===== config.mk =====
export PLATFORM = asap7
export DESIGN_NAME = bin_display_ctrl
export DESIGN_NICKNAME = d
export VERILOG_FILES = /design/src/rtl/bin_display_ctrl_pkg.sv /design/src/rtl/bcd_dabble_step.sv /design/src/rtl/bin_display_ctrl.sv
export SDC_FILE = /design/constraint.sdc
export NUM_CORES = 1
export LEC_CHECK = 0
export BUFFER_PORTS_ARGS = -buffer_cell BUFx2_ASAP7_75t_R
export CORE_ASPECT_RATIO = 1.4
export CORE_MARGIN = 1
export CORE_UTILIZATION = 30
export CORNER = WC
export CTS_CLUSTER_DIAMETER = 50
export CTS_CLUSTER_SIZE = 16
export DETAILED_ROUTE_END_ITERATION = 8
export PLACE_DENSITY = 0.46
export SLEW_MARGIN = 20
export SYNTH_ARGS = -nofsm -noshare
export SYNTH_HDL_FRONTEND = slang
export SYNTH_SLANG_ARGS = --single-unit

===== constraint.sdc =====
# times in ps, capacitances in fF
create_clock -name CLK_i -period 540 [get_ports CLK_i]
set_input_delay 27 -clock CLK_i [delete_from_list [all_inputs] [get_ports CLK_i]]
set_output_delay 27 -clock CLK_i [all_outputs]
set_load 5 [all_outputs]

===== src/rtl/bin_display_ctrl_pkg.sv =====
// Shared constants and FSM state type for the binary-to-BCD display controller.
package bin_display_ctrl_pkg;

  localparam int unsigned IN_W       = 12;
  localparam int unsigned DIGITS     = 4;
  localparam int unsigned BCD_W      = 4;
  localparam int unsigned CONV_ITERS = 12;

  localparam int unsigned ACC_W  = DIGITS * BCD_W;
  localparam int unsigned ITER_W = $clog2(CONV_ITERS + 1);
  localparam int unsigned IDX_W  = $clog2(DIGITS);

  typedef enum logic [1:0] {
    IDLE = 2'd0,
    CONV = 2'd1,
    DONE = 2'd2
  } state_e;

endpackage


===== src/rtl/bcd_dabble_step.sv =====
// One double-dabble iteration: add 3 to every nibble >= 5, then shift {acc, sr} left by one.
module bcd_dabble_step
  import bin_display_ctrl_pkg::*;
(
  input  logic [ACC_W-1:0] acc_i,
  input  logic [IN_W-1:0]  sr_i,
  output logic [ACC_W-1:0] acc_o,
  output logic [IN_W-1:0]  sr_o
);

  logic [ACC_W-1:0]      adj;
  logic [ACC_W+IN_W-1:0] shifted;

  always_comb begin
    adj = acc_i;
    for (int k = 0; k < DIGITS; k++) begin
      if (acc_i[k*BCD_W +: BCD_W] >= BCD_W'(5)) begin
        adj[k*BCD_W +: BCD_W] = acc_i[k*BCD_W +: BCD_W] + BCD_W'(3);
      end
    end
    shifted = {adj, sr_i} << 1;
  end

  assign acc_o = shifted[ACC_W+IN_W-1:IN_W];
  assign sr_o  = shifted[IN_W-1:0];

endmodule


===== src/rtl/bin_display_ctrl.sv =====
// 12-bit binary to 4-digit BCD converter with a multiplexed, leading-zero-blanked display scan.
module bin_display_ctrl
  import bin_display_ctrl_pkg::*;
#(
  parameter int unsigned SCAN_DIV = 50000,
  parameter bit          BLANK_LZ = 1'b1
) (
  input  logic              CLK_i,
  input  logic              RST_i,
  input  logic [IN_W-1:0]   VALUE_i,
  input  logic              LOAD_i,
  output logic              READY_o,
  output logic              DONE_o,
  output logic [ACC_W-1:0]  BCD_o,
  output logic [BCD_W-1:0]  DIG_o,
  output logic [DIGITS-1:0] AN_o
);

  localparam int unsigned PRE_W = $clog2(SCAN_DIV);

  state_e            state_q, state_d;
  logic [IN_W-1:0]   sr_q, sr_d;
  logic [ACC_W-1:0]  acc_q, acc_d;
  logic [ITER_W-1:0] iter_q, iter_d;
  logic [ACC_W-1:0]  bcd_q, bcd_d;
  logic              ready_q, ready_d;
  logic              done_q, done_d;
  logic [PRE_W-1:0]  pre_q, pre_d;
  logic [IDX_W-1:0]  idx_q, idx_d;
  logic [DIGITS-1:0] an_q, an_d;
  logic [BCD_W-1:0]  dig_q, dig_d;

  logic [ACC_W-1:0]  step_acc;
  logic [IN_W-1:0]   step_sr;
  logic              pre_wrap;
  logic              upper_zero;

  bcd_dabble_step u_step (
    .acc_i (acc_q),
    .sr_i  (sr_q),
    .acc_o (step_acc),
    .sr_o  (step_sr)
  );

  // Conversion FSM next state; the result is latched on the last iteration edge.
  always_comb begin
    state_d = state_q;
    sr_d    = sr_q;
    acc_d   = acc_q;
    iter_d  = iter_q;
    bcd_d   = bcd_q;
    case (state_q)
      IDLE: begin
        if (LOAD_i) begin
          sr_d    = VALUE_i;
          acc_d   = '0;
          iter_d  = '0;
          state_d = CONV;
        end
      end
      CONV: begin
        sr_d   = step_sr;
        acc_d  = step_acc;
        iter_d = iter_q + ITER_W'(1);
        if (iter_q == ITER_W'(CONV_ITERS - 1)) begin
          bcd_d   = step_acc;
          state_d = DONE;
        end
      end
      DONE:    state_d = IDLE;
      default: state_d = IDLE;
    endcase
    ready_d = (state_d == IDLE);
    done_d  = (state_d == DONE);
  end

  // Free-running scan prescaler and digit index.
  always_comb begin
    pre_wrap = (pre_q == PRE_W'(SCAN_DIV - 1));
    pre_d    = pre_wrap ? '0 : pre_q + PRE_W'(1);
    idx_d    = pre_wrap ? idx_q + IDX_W'(1) : idx_q;
  end

  // Display outputs are computed from next-state values so they register in step with idx/bcd.
  always_comb begin
    dig_d      = bcd_d[int'(idx_d)*BCD_W +: BCD_W];
    upper_zero = 1'b1;
    for (int k = 0; k < DIGITS; k++) begin
      if ((k >= int'(idx_d)) && (bcd_d[k*BCD_W +: BCD_W] != '0)) begin
        upper_zero = 1'b0;
      end
    end
    an_d = DIGITS'(1) << idx_d;
    if (BLANK_LZ && (idx_d != '0) && upper_zero) begin
      an_d = '0;
    end
  end

  always_ff @(posedge CLK_i) begin
    if (RST_i) begin
      state_q <= IDLE;
      sr_q    <= '0;
      acc_q   <= '0;
      iter_q  <= '0;
      bcd_q   <= '0;
      ready_q <= 1'b1;
      done_q  <= 1'b0;
      pre_q   <= '0;
      idx_q   <= '0;
      an_q    <= DIGITS'(1);
      dig_q   <= '0;
    end else begin
      state_q <= state_d;
      sr_q    <= sr_d;
      acc_q   <= acc_d;
      iter_q  <= iter_d;
      bcd_q   <= bcd_d;
      ready_q <= ready_d;
      done_q  <= done_d;
      pre_q   <= pre_d;
      idx_q   <= idx_d;
      an_q    <= an_d;
      dig_q   <= dig_d;
    end
  end

  assign READY_o = ready_q;
  assign DONE_o  = done_q;
  assign BCD_o   = bcd_q;
  assign DIG_o   = dig_q;
  assign AN_o    = an_q;

endmodule


==> results of run 1 <==
cell usage after synthesis, types with 7 or more instances:
cell	n	share of area (%)
DFFHQNx1	77	39
INVx1	55	4.1
NAND2x1	41	6.2
AND3x1	34	5.1
AO21x1	30	4.5
AND2x2	29	4.4
NOR2x1	28	4.2
BUFx2	22	2.8
OR3x1	20	3.0
AO221x1	16	4.0
OA21x2	13	2.3
OA211x2	12	2.4
AOI21x1	11	2.2
OAI22x1	11	2.8
OR2x2	10	1.5
OR4x1	8	1.4
OAI21x1	7	1.4
cells by family after synthesis:
| logic type | Yosys count | synth area share (%) |
|---|---|---|
| XOR/XNOR | 8 | 2.23 |
| buffers and inverters | 82 | 7.60 |
| AND/OR/NAND/NOR | 186 | 29.3 |
| flip-flops | 77 | 38.6 |
| AO/OA/AOI/OAI | 110 | 22.2 |
where the power goes:
part           switching [W]  internal, W
combinational      0.0000105   0.00000822
sequential        0.00000193     0.000135
clock              0.0000547    0.0000712
layer usage:
layer	share of wire (%)	wire length, um	global-route usage (%)
M6	0	0	0
M7	0	0	0
M2	38	469	11.7
M5	2.9	36	2.12
M4	4.5	55	1.64
M3	54	660	13.6
final timing paths:
check                 startpoint                    end  slack [ps]  cells after the start
max          pre_q[2]$_SDFF_PP0_   pre_q[15]$_SDFF_PP0_          29                      6
min                  VALUE_i[11]  sr_q[11]$_SDFFE_PP0P_           4                      5
max reg2reg  pre_q[2]$_SDFF_PP0_   pre_q[15]$_SDFF_PP0_          29                      6
min reg2reg  pre_q[9]$_SDFF_PP0_    pre_q[9]$_SDFF_PP0_          97                      2
through the flow:
step | power (W) | cells | setup slack [ps]
after CTS | 0.000285 | 635 | 29.1
after global routing | 0.000290 | 635 | 15.2
final | 0.000283 | 635 | 28.7
after floorplan | 0.000158 | 463 | 25.4
after global placement | 0.000162 | 609 | 36.6
after detailed placement | 0.000162 | 609 | 35.0
final cells by class:
class                           instances  area share [%]
Tap cell                              120            5.19
Timing Repair Buffer                   62            6.82
Clock inverter                          4            1.26
Sequential cell                        77            33.3
Inverter                               56            3.68
Multi-Input combinational cell        304            46.4
Clock buffer                           12            3.31
worst max-delay path, stage by stage, from the launching register on:
cell and delay (ps):
DFFHQNx1 103, OR5x1 81, OR5x1 93, OR5x1 91, OR2x2 46, XOR2x2 50
AND2x2 28
layout by cell type (no fill, tap or decap), types with 4 or more instances in the layout:
| cell | Yosys | routed |
|---|---|---|
| DFFHQNx1 | 77 | 77 |
| BUFx2 | 22 | 59 |
| INVx1 | 55 | 54 |
| NAND2x1 | 41 | 41 |
| AND3x1 | 34 | 34 |
| AO21x1 | 30 | 30 |
| AND2x2 | 29 | 29 |
| NOR2x1 | 28 | 28 |
| OR3x1 | 20 | 20 |
| AO221x1 | 16 | 16 |
| OA21x2 | 13 | 13 |
| OA211x2 | 12 | 12 |
| AOI21x1 | 11 | 11 |
| OAI22x1 | 11 | 11 |
| OR2x2 | 10 | 10 |
| BUFx4 | 0 | 9 |
| OR4x1 | 8 | 8 |
| OAI21x1 | 7 | 7 |
| OR5x1 | 6 | 6 |
| XNOR2x2 | 4 | 4 |
| AO22x1 | 4 | 4 |
state kept, by name, summed over array words and instances, names as in the netlist:
register  flops
state_q       2
READY_o       1
sr_q         12
pre_q        16
idx_q         2
iter_q        4
AN_o          4
acc_q        16
BCD_o        16
DIG_o         4
==> flow_summary.toml, run 1 <==
[clock_tree]
cts_resized = 0
root_buffer = "BUFx4"
cts_tree = "done"
cts_hold_buffers = 10
clk_latency_ps = 98
clkTransAtPathRegs_ps = 44
cts_made_buffers = 9
cts_setup_buffers = 0
cts_buffer_depth = 2
cts.sinks = 77
htreeDepth = 3

[setup_path]
worstSetupPathType = "reg -> reg"
cp-start-kind = "flip-flop"
critPathCaptureType = "flip-flop"
worstPathMaxFanout = 4
crit_arrival_ps = 588
required_ps = 616

[synthesis]
synth_area_sq_um = 58.1
synth-main-ff-cell = "DFFHQNx1"
syn_avg_cell_area_sq_um = 0.126
async_flop_share_pct = 0
synthCells = 463
syn_nets = 478
yosysWarningCount = 1
synth-seq-cells = 77
yosysSeqAreaShare_pct = 38.6
synth_cell_types = 33

[timing]
drv_slew = 0
rsz0062_at_grt = "no"
fin_tns_setup_ps = 0
max_slew_margin_pct = 39.1
finalHoldViolCount = 0
fmax_mhz = 1960
period_share_pct = 94.7
fin_crit_ps = 511
setup_viol = 0
fin_skew_ps = 7.78
timing.hold.ws_ps = 4.07
worst_pin_slew_ps = 195

[grt]
grt_max_degree = 27
overflow = 0
grt_pass1_wl_um = 1950
grt_usage_pct = 6.03
grt_pass1_vias = 3989

[place]
postPlaceCellArea_sq_um = 63.6
hpwl_um = 896
numPortBuffers = 40
place_congestion = 0.512

[die]
start_util_pct = 30.6
core_sq_um = 190
dieWidth_um = 13.8
dieHeight_um = 18.5
io_pins = 41
num_rows = 60
die_area_sq_um = 254

[min_path]
min_path_type = "in -> reg"

[routing]
vias = 4032
drc = 0
routed_wl_um = 1220
drtIter0Drc = 67
first_pass_iters = 3
ant_nets = 0
routed_via_density = 6.35
wl_per_cell_um = 1.92

[layout]
area_growth_pct = 15.9
fill_cells = 978
nets = 525
ff_latch_area_sq_um = 22.5
n_antenna_cell = 0
drive_gt1_share_pct = 29.9
fin_area_sq_um = 67.4
multi_input_area_sq_um = 31.3
final_util_pct = 35.5

[run]
cap_violations = 0

[power_and_ir_drop]
vdd_drop_max_uv = 1160
p_leak_nw = 881
p_per_area_nw_per_um2 = 4190

[outcome]
outcome = "completed"
No activity file was read; power rests on OpenSTA's default activity.
==> run 2, diff against run 1 <==
Settings changed: CTS_BUF_LIST set to BUFx4_ASAP7_75t_R.
==> run 2 against run 1 <==
- worst hold slack worse by 0.75 ps
- sequential cell count stayed put
- sequential power hardly changed
- critical path type unchanged
- critical endpoint unchanged
==> flow_summary.toml, run 2 (same netlist as run 1, synthesis figures left out) <==
[run]
cap_violations = 0

[place]
hpwl_um = 896
postPlaceCellArea_sq_um = 63.6
numPortBuffers = 40
place_congestion = 0.512

[layout]
layout_common_cells = "77 x DFFHQNx1, 59 x BUFx2, 54 x INVx1"
area_growth_pct = 14.1
multi_input_area_sq_um = 31.3
final_common_cell = "DFFHQNx1"
fin_area_sq_um = 66.3
nets = 525
n_antenna_cell = 0
ff_latch_area_sq_um = 22.5
drive_gt1_share_pct = 29.9
fill_cells = 989

[grt]
grt_usage_pct = 6.03
overflow = 0
grt_pass1_wl_um = 1950
grt_pass1_vias = 3980
grt_max_degree = 27

[die]
core_sq_um = 190
num_rows = 60
dieHeight_um = 18.5
dieWidth_um = 13.8
die_area_sq_um = 254
start_util_pct = 30.6
io_pins = 41

[routing]
wl_m4_um = 57
wl_m3_um = 657
ant_nets = 0
drc = 0
routed_wl_um = 1220
vias = 4036
routed_via_density = 6.36
m2_length_um = 467
drtIter0Drc = 69
first_pass_iters = 4
wl_per_cell_um = 1.92

[clock_tree]
cts_tree = "done"
root_buffer = "BUFx4"
cts_made_buffers = 9
htreeDepth = 3
cts_resized = 0
clk_latency_ps = 98
cts.sinks = 77
cts_buffer_depth = 2
clkTransAtPathRegs_ps = 44

[setup_path]
crit_arrival_ps = 588
required_ps = 617
worstPathMaxFanout = 4
worstSetupStartpoint = "pre_q[2]$_SDFF_PP0_"
r2r_start = "pre_q[2]$_SDFF_PP0_"
critPathCaptureType = "flip-flop"
worstSetupPathType = "reg -> reg"
cp-start-kind = "flip-flop"

[power_and_ir_drop]
p_per_area_nw_per_um2 = 3630
vdd_drop_max_uv = 984
p_leak_nw = 855

[timing]
fin_crit_ps = 511
setup_viol = 0
fmax_mhz = 1960
fin_tns_setup_ps = 0
fin_skew_ps = 7.64
finalHoldViolCount = 0
worst_pin_slew_ps = 195
max_slew_margin_pct = 39.1
drv_slew = 0
rsz0062_at_grt = "no"
period_share_pct = 94.7

[min_path]
min_from = "VALUE_i[11]"
min_path_type = "in -> reg"

[outcome]
outcome = "completed"
-- run 2: final timing paths --
path,to,slack [ps],cells past startpoint
worst max register to register,pre_q[15]$_SDFF_PP0_,29,6
worst min-delay path,sr_q[11]$_SDFFE_PP0P_,3,5
worst min register to register,pre_q[9]$_SDFF_PP0_,97,2
worst max-delay path,pre_q[15]$_SDFF_PP0_,29,6
-- run 2: what timing repair did --
| action | in CTS | in global routing |
|---|---|---|
| hold endpoints to repair | 14 | 0 |
| hold buffers | 10 | 0 |
| setup buffers | 0 | 0 |
-- run 2: critical path: stages (launching register included) --
cell and delay [ps]:
DFFHQNx1 103, OR5x1 81, OR5x1 93, OR5x1 91, OR2x2 46, XOR2x2 50
AND2x2 28
-- run 2: stage by stage --
stage	setup slack [ps]	cells	hold slack (ps)	utilization (%)	power, W
final	28.7	635	3.32	34.9	0.000241
after global routing	15.3	635	0.107	34.9	0.000249
after CTS	29.2	635	0.786	34.9	0.000244
after floorplan	25.4	463	47.2	-	0.000158
after detailed placement	35.0	609	91.5	33.5	0.000162
after global placement	36.6	609	90.7	33.5	0.000162
-- run 2: final cells by class --
cell class,instances,area share (%)
Inverter,56,3.74
Tap cell,120,5.28
Clock buffer,9,1.38
Multi-Input combinational cell,304,47.2
Clock inverter,7,1.67
Timing Repair Buffer,62,6.92
Sequential cell,77,33.9
-- run 2: routing by layer --
| metal | up-vias | part of all wire (%) | GRT usage (%) |
|---|---|---|---|
| M7 | - | 0 | 0 |
| M6 | 0 | 0 | 0 |
| M5 | 0 | 3.0 | 2.17 |
| M4 | 41 | 4.7 | 1.62 |
| M3 | 139 | 54 | 13.6 |
| M2 | 2176 | 38 | 11.8 |
| M1 | 1680 | - | - |
-- run 2: where the power goes --
part,internal [W],switching [W]
Combinational,0.00000821,0.0000105
Clock,0.0000300,0.0000544
Sequential,0.000135,0.00000193
==> run 3, diff against run 2 <==
Settings changed: CTS_CLUSTER_DIAMETER 50 to 25, GPL_TIMING_DRIVEN set to 0.
==> run 3 against run 2 <==
- setup slack worse by 11 ps
- sequential share of layout area shrank 0.23 points
- critical path type unchanged
- fmax decreased by 2.1%
- cell count increased by 2.2%
==> flow_summary.toml, run 3 (same netlist as run 1, synthesis figures left out) <==
[layout]
area_growth_pct = 14.8
drive_gt1_share_pct = 31.6
final-instance-count-excl-fill = 649
final_common_cell = "DFFHQNx1"
n_antenna_cell = 0
final_util_pct = 35.2
nets = 540
layout_common_cells = "77 x DFFHQNx1, 73 x BUFx2, 55 x INVx1"

[timing]
fin_skew_ps = 6.11
timing.hold.ws_ps = 6.74
worst_pin_slew_ps = 149
max_slew_margin_pct = 53.6
period_share_pct = 96.7
drv_slew = 0
fin_tns_setup_ps = 0
fin_crit_ps = 522
setup_viol = 0
rsz0062_at_grt = "no"
finalHoldViolCount = 0
fmax_mhz = 1920

[setup_path]
reg2reg_depth = 8
critPathCaptureType = "flip-flop"
reg2reg_slack_ps = 18
r2r-end = "DIG_o[0]$_SDFF_PP0_"
cp-start-kind = "flip-flop"
r2r_start = "iter_q[1]$_SDFFE_PP0P_"
worstPathMaxFanout = 10
worstSetupPathType = "reg -> reg"
required_ps = 612
crit_arrival_ps = 594

[routing]
wl_m3_um = 684
m2_length_um = 501
routed_via_density = 6.39
vias = 4147
routed_wl_um = 1280
first_pass_iters = 4
drtIter0Drc = 48
drc = 0
wl_m4_um = 47
wl_per_cell_um = 1.97
ant_nets = 0

[place]
numPortBuffers = 40
place_congestion = 0.517
dpl.cell_count = 623
hpwl_um = 968

[grt]
grt_pass1_wl_um = 2010
overflow = 0
grt_pass1_vias = 3953
grt_max_degree = 12
grt_usage_pct = 6.26

[clock_tree]
cts_tree = "done"
clkTransAtPathRegs_ps = 36
cts_buffer_depth = 2
htreeDepth = 3
root_buffer = "BUFx4"
cts_resized = 0
clk_latency_ps = 94
cts_made_buffers = 9
cts.sinks = 77

[die]
io_pins = 41
dieWidth_um = 13.8
num_rows = 60
dieHeight_um = 18.5
die_area_sq_um = 254
core_sq_um = 190
start_util_pct = 30.6

[min_path]
min_from = "VALUE_i[6]"
whs_path_depth = 5
hold_end = "sr_q[6]$_SDFFE_PP0P_"
min_path_type = "in -> reg"

[power_and_ir_drop]
p_per_area_nw_per_um2 = 3530
power.total_w = 0.000236
p_leak_nw = 874
vdd_drop_max_uv = 944

[run]
cap_violations = 0

[outcome]
outcome = "completed"
run 3: what timing repair did:
| item | 4_1_cts | 5_1_grt |
|---|---|---|
| setup buffers | 0 | 7 |
| hold buffers | 4 | 0 |
| endpoints found under the setup margin | 0 | 3 |
| endpoints found under the hold margin | 3 | 0 |
run 3: power breakdown:
group          leakage, nW  internal [W]  switching, W
sequential             200      0.000136    0.00000195
combinational          652    0.00000860     0.0000109
clock                 22.3     0.0000325     0.0000454
run 3: final cells by class:
type                       instances  area [sq um]
fill                             941           123
multi-input combinational        304          31.3
sequential                        77          22.5
timing repair buffer              51          3.72
tap                              120          3.50
inverter                          56          2.46
buffer                            26          1.95
clock buffer                      12          1.22
clock inverter                     3         0.190
run 3: per-layer routing:
layer	track usage (%)	part of all wire (%)	vias to the layer above
M1	-	-	1710
M2	12.7	39	2258
M3	13.7	54	142
M4	1.34	3.7	37
M5	2.57	3.4	0
M6	0	0	0
M7	0	0	-
run 3: how the worst max path moves through the flow:
stage,from,to,slack [ps],cells past startpoint
after floorplan,pre_q[0]$_SDFF_PP0_,pre_q[15]$_SDFF_PP0_,25,6
after detailed placement,pre_q[0]$_SDFF_PP0_,pre_q[15]$_SDFF_PP0_,3,6
after CTS,pre_q[0]$_SDFF_PP0_,pre_q[15]$_SDFF_PP0_,0.4,6
final,iter_q[1]$_SDFFE_PP0P_,DIG_o[0]$_SDFF_PP0_,18,8
after global routing,state_q[0]$_SDFF_PP0_,AN_o[1]$_SDFF_PP0_,0.6,8
after global placement,pre_q[0]$_SDFF_PP0_,pre_q[15]$_SDFF_PP0_,4,6
run 3: critical path, stage by stage, from the launching register on:
cell	delay, ps
DFFHQNx1	104
OR2x2	52
OR5x1	73
BUFx3	41
BUFx3	47
AND2x2	43
OR4x1	57
OA211x2	60
OAI21x1	19
run 3: stage by stage:
stage / instance area (sq um) / setup WS (ps)
floorplan: 58.1 / 25.4
global placement: 64.6 / 4.36
detailed placement: 64.6 / 3.15
CTS: 66.3 / 0.394
global route: 66.8 / 0.635
finish: 66.8 / 18.0
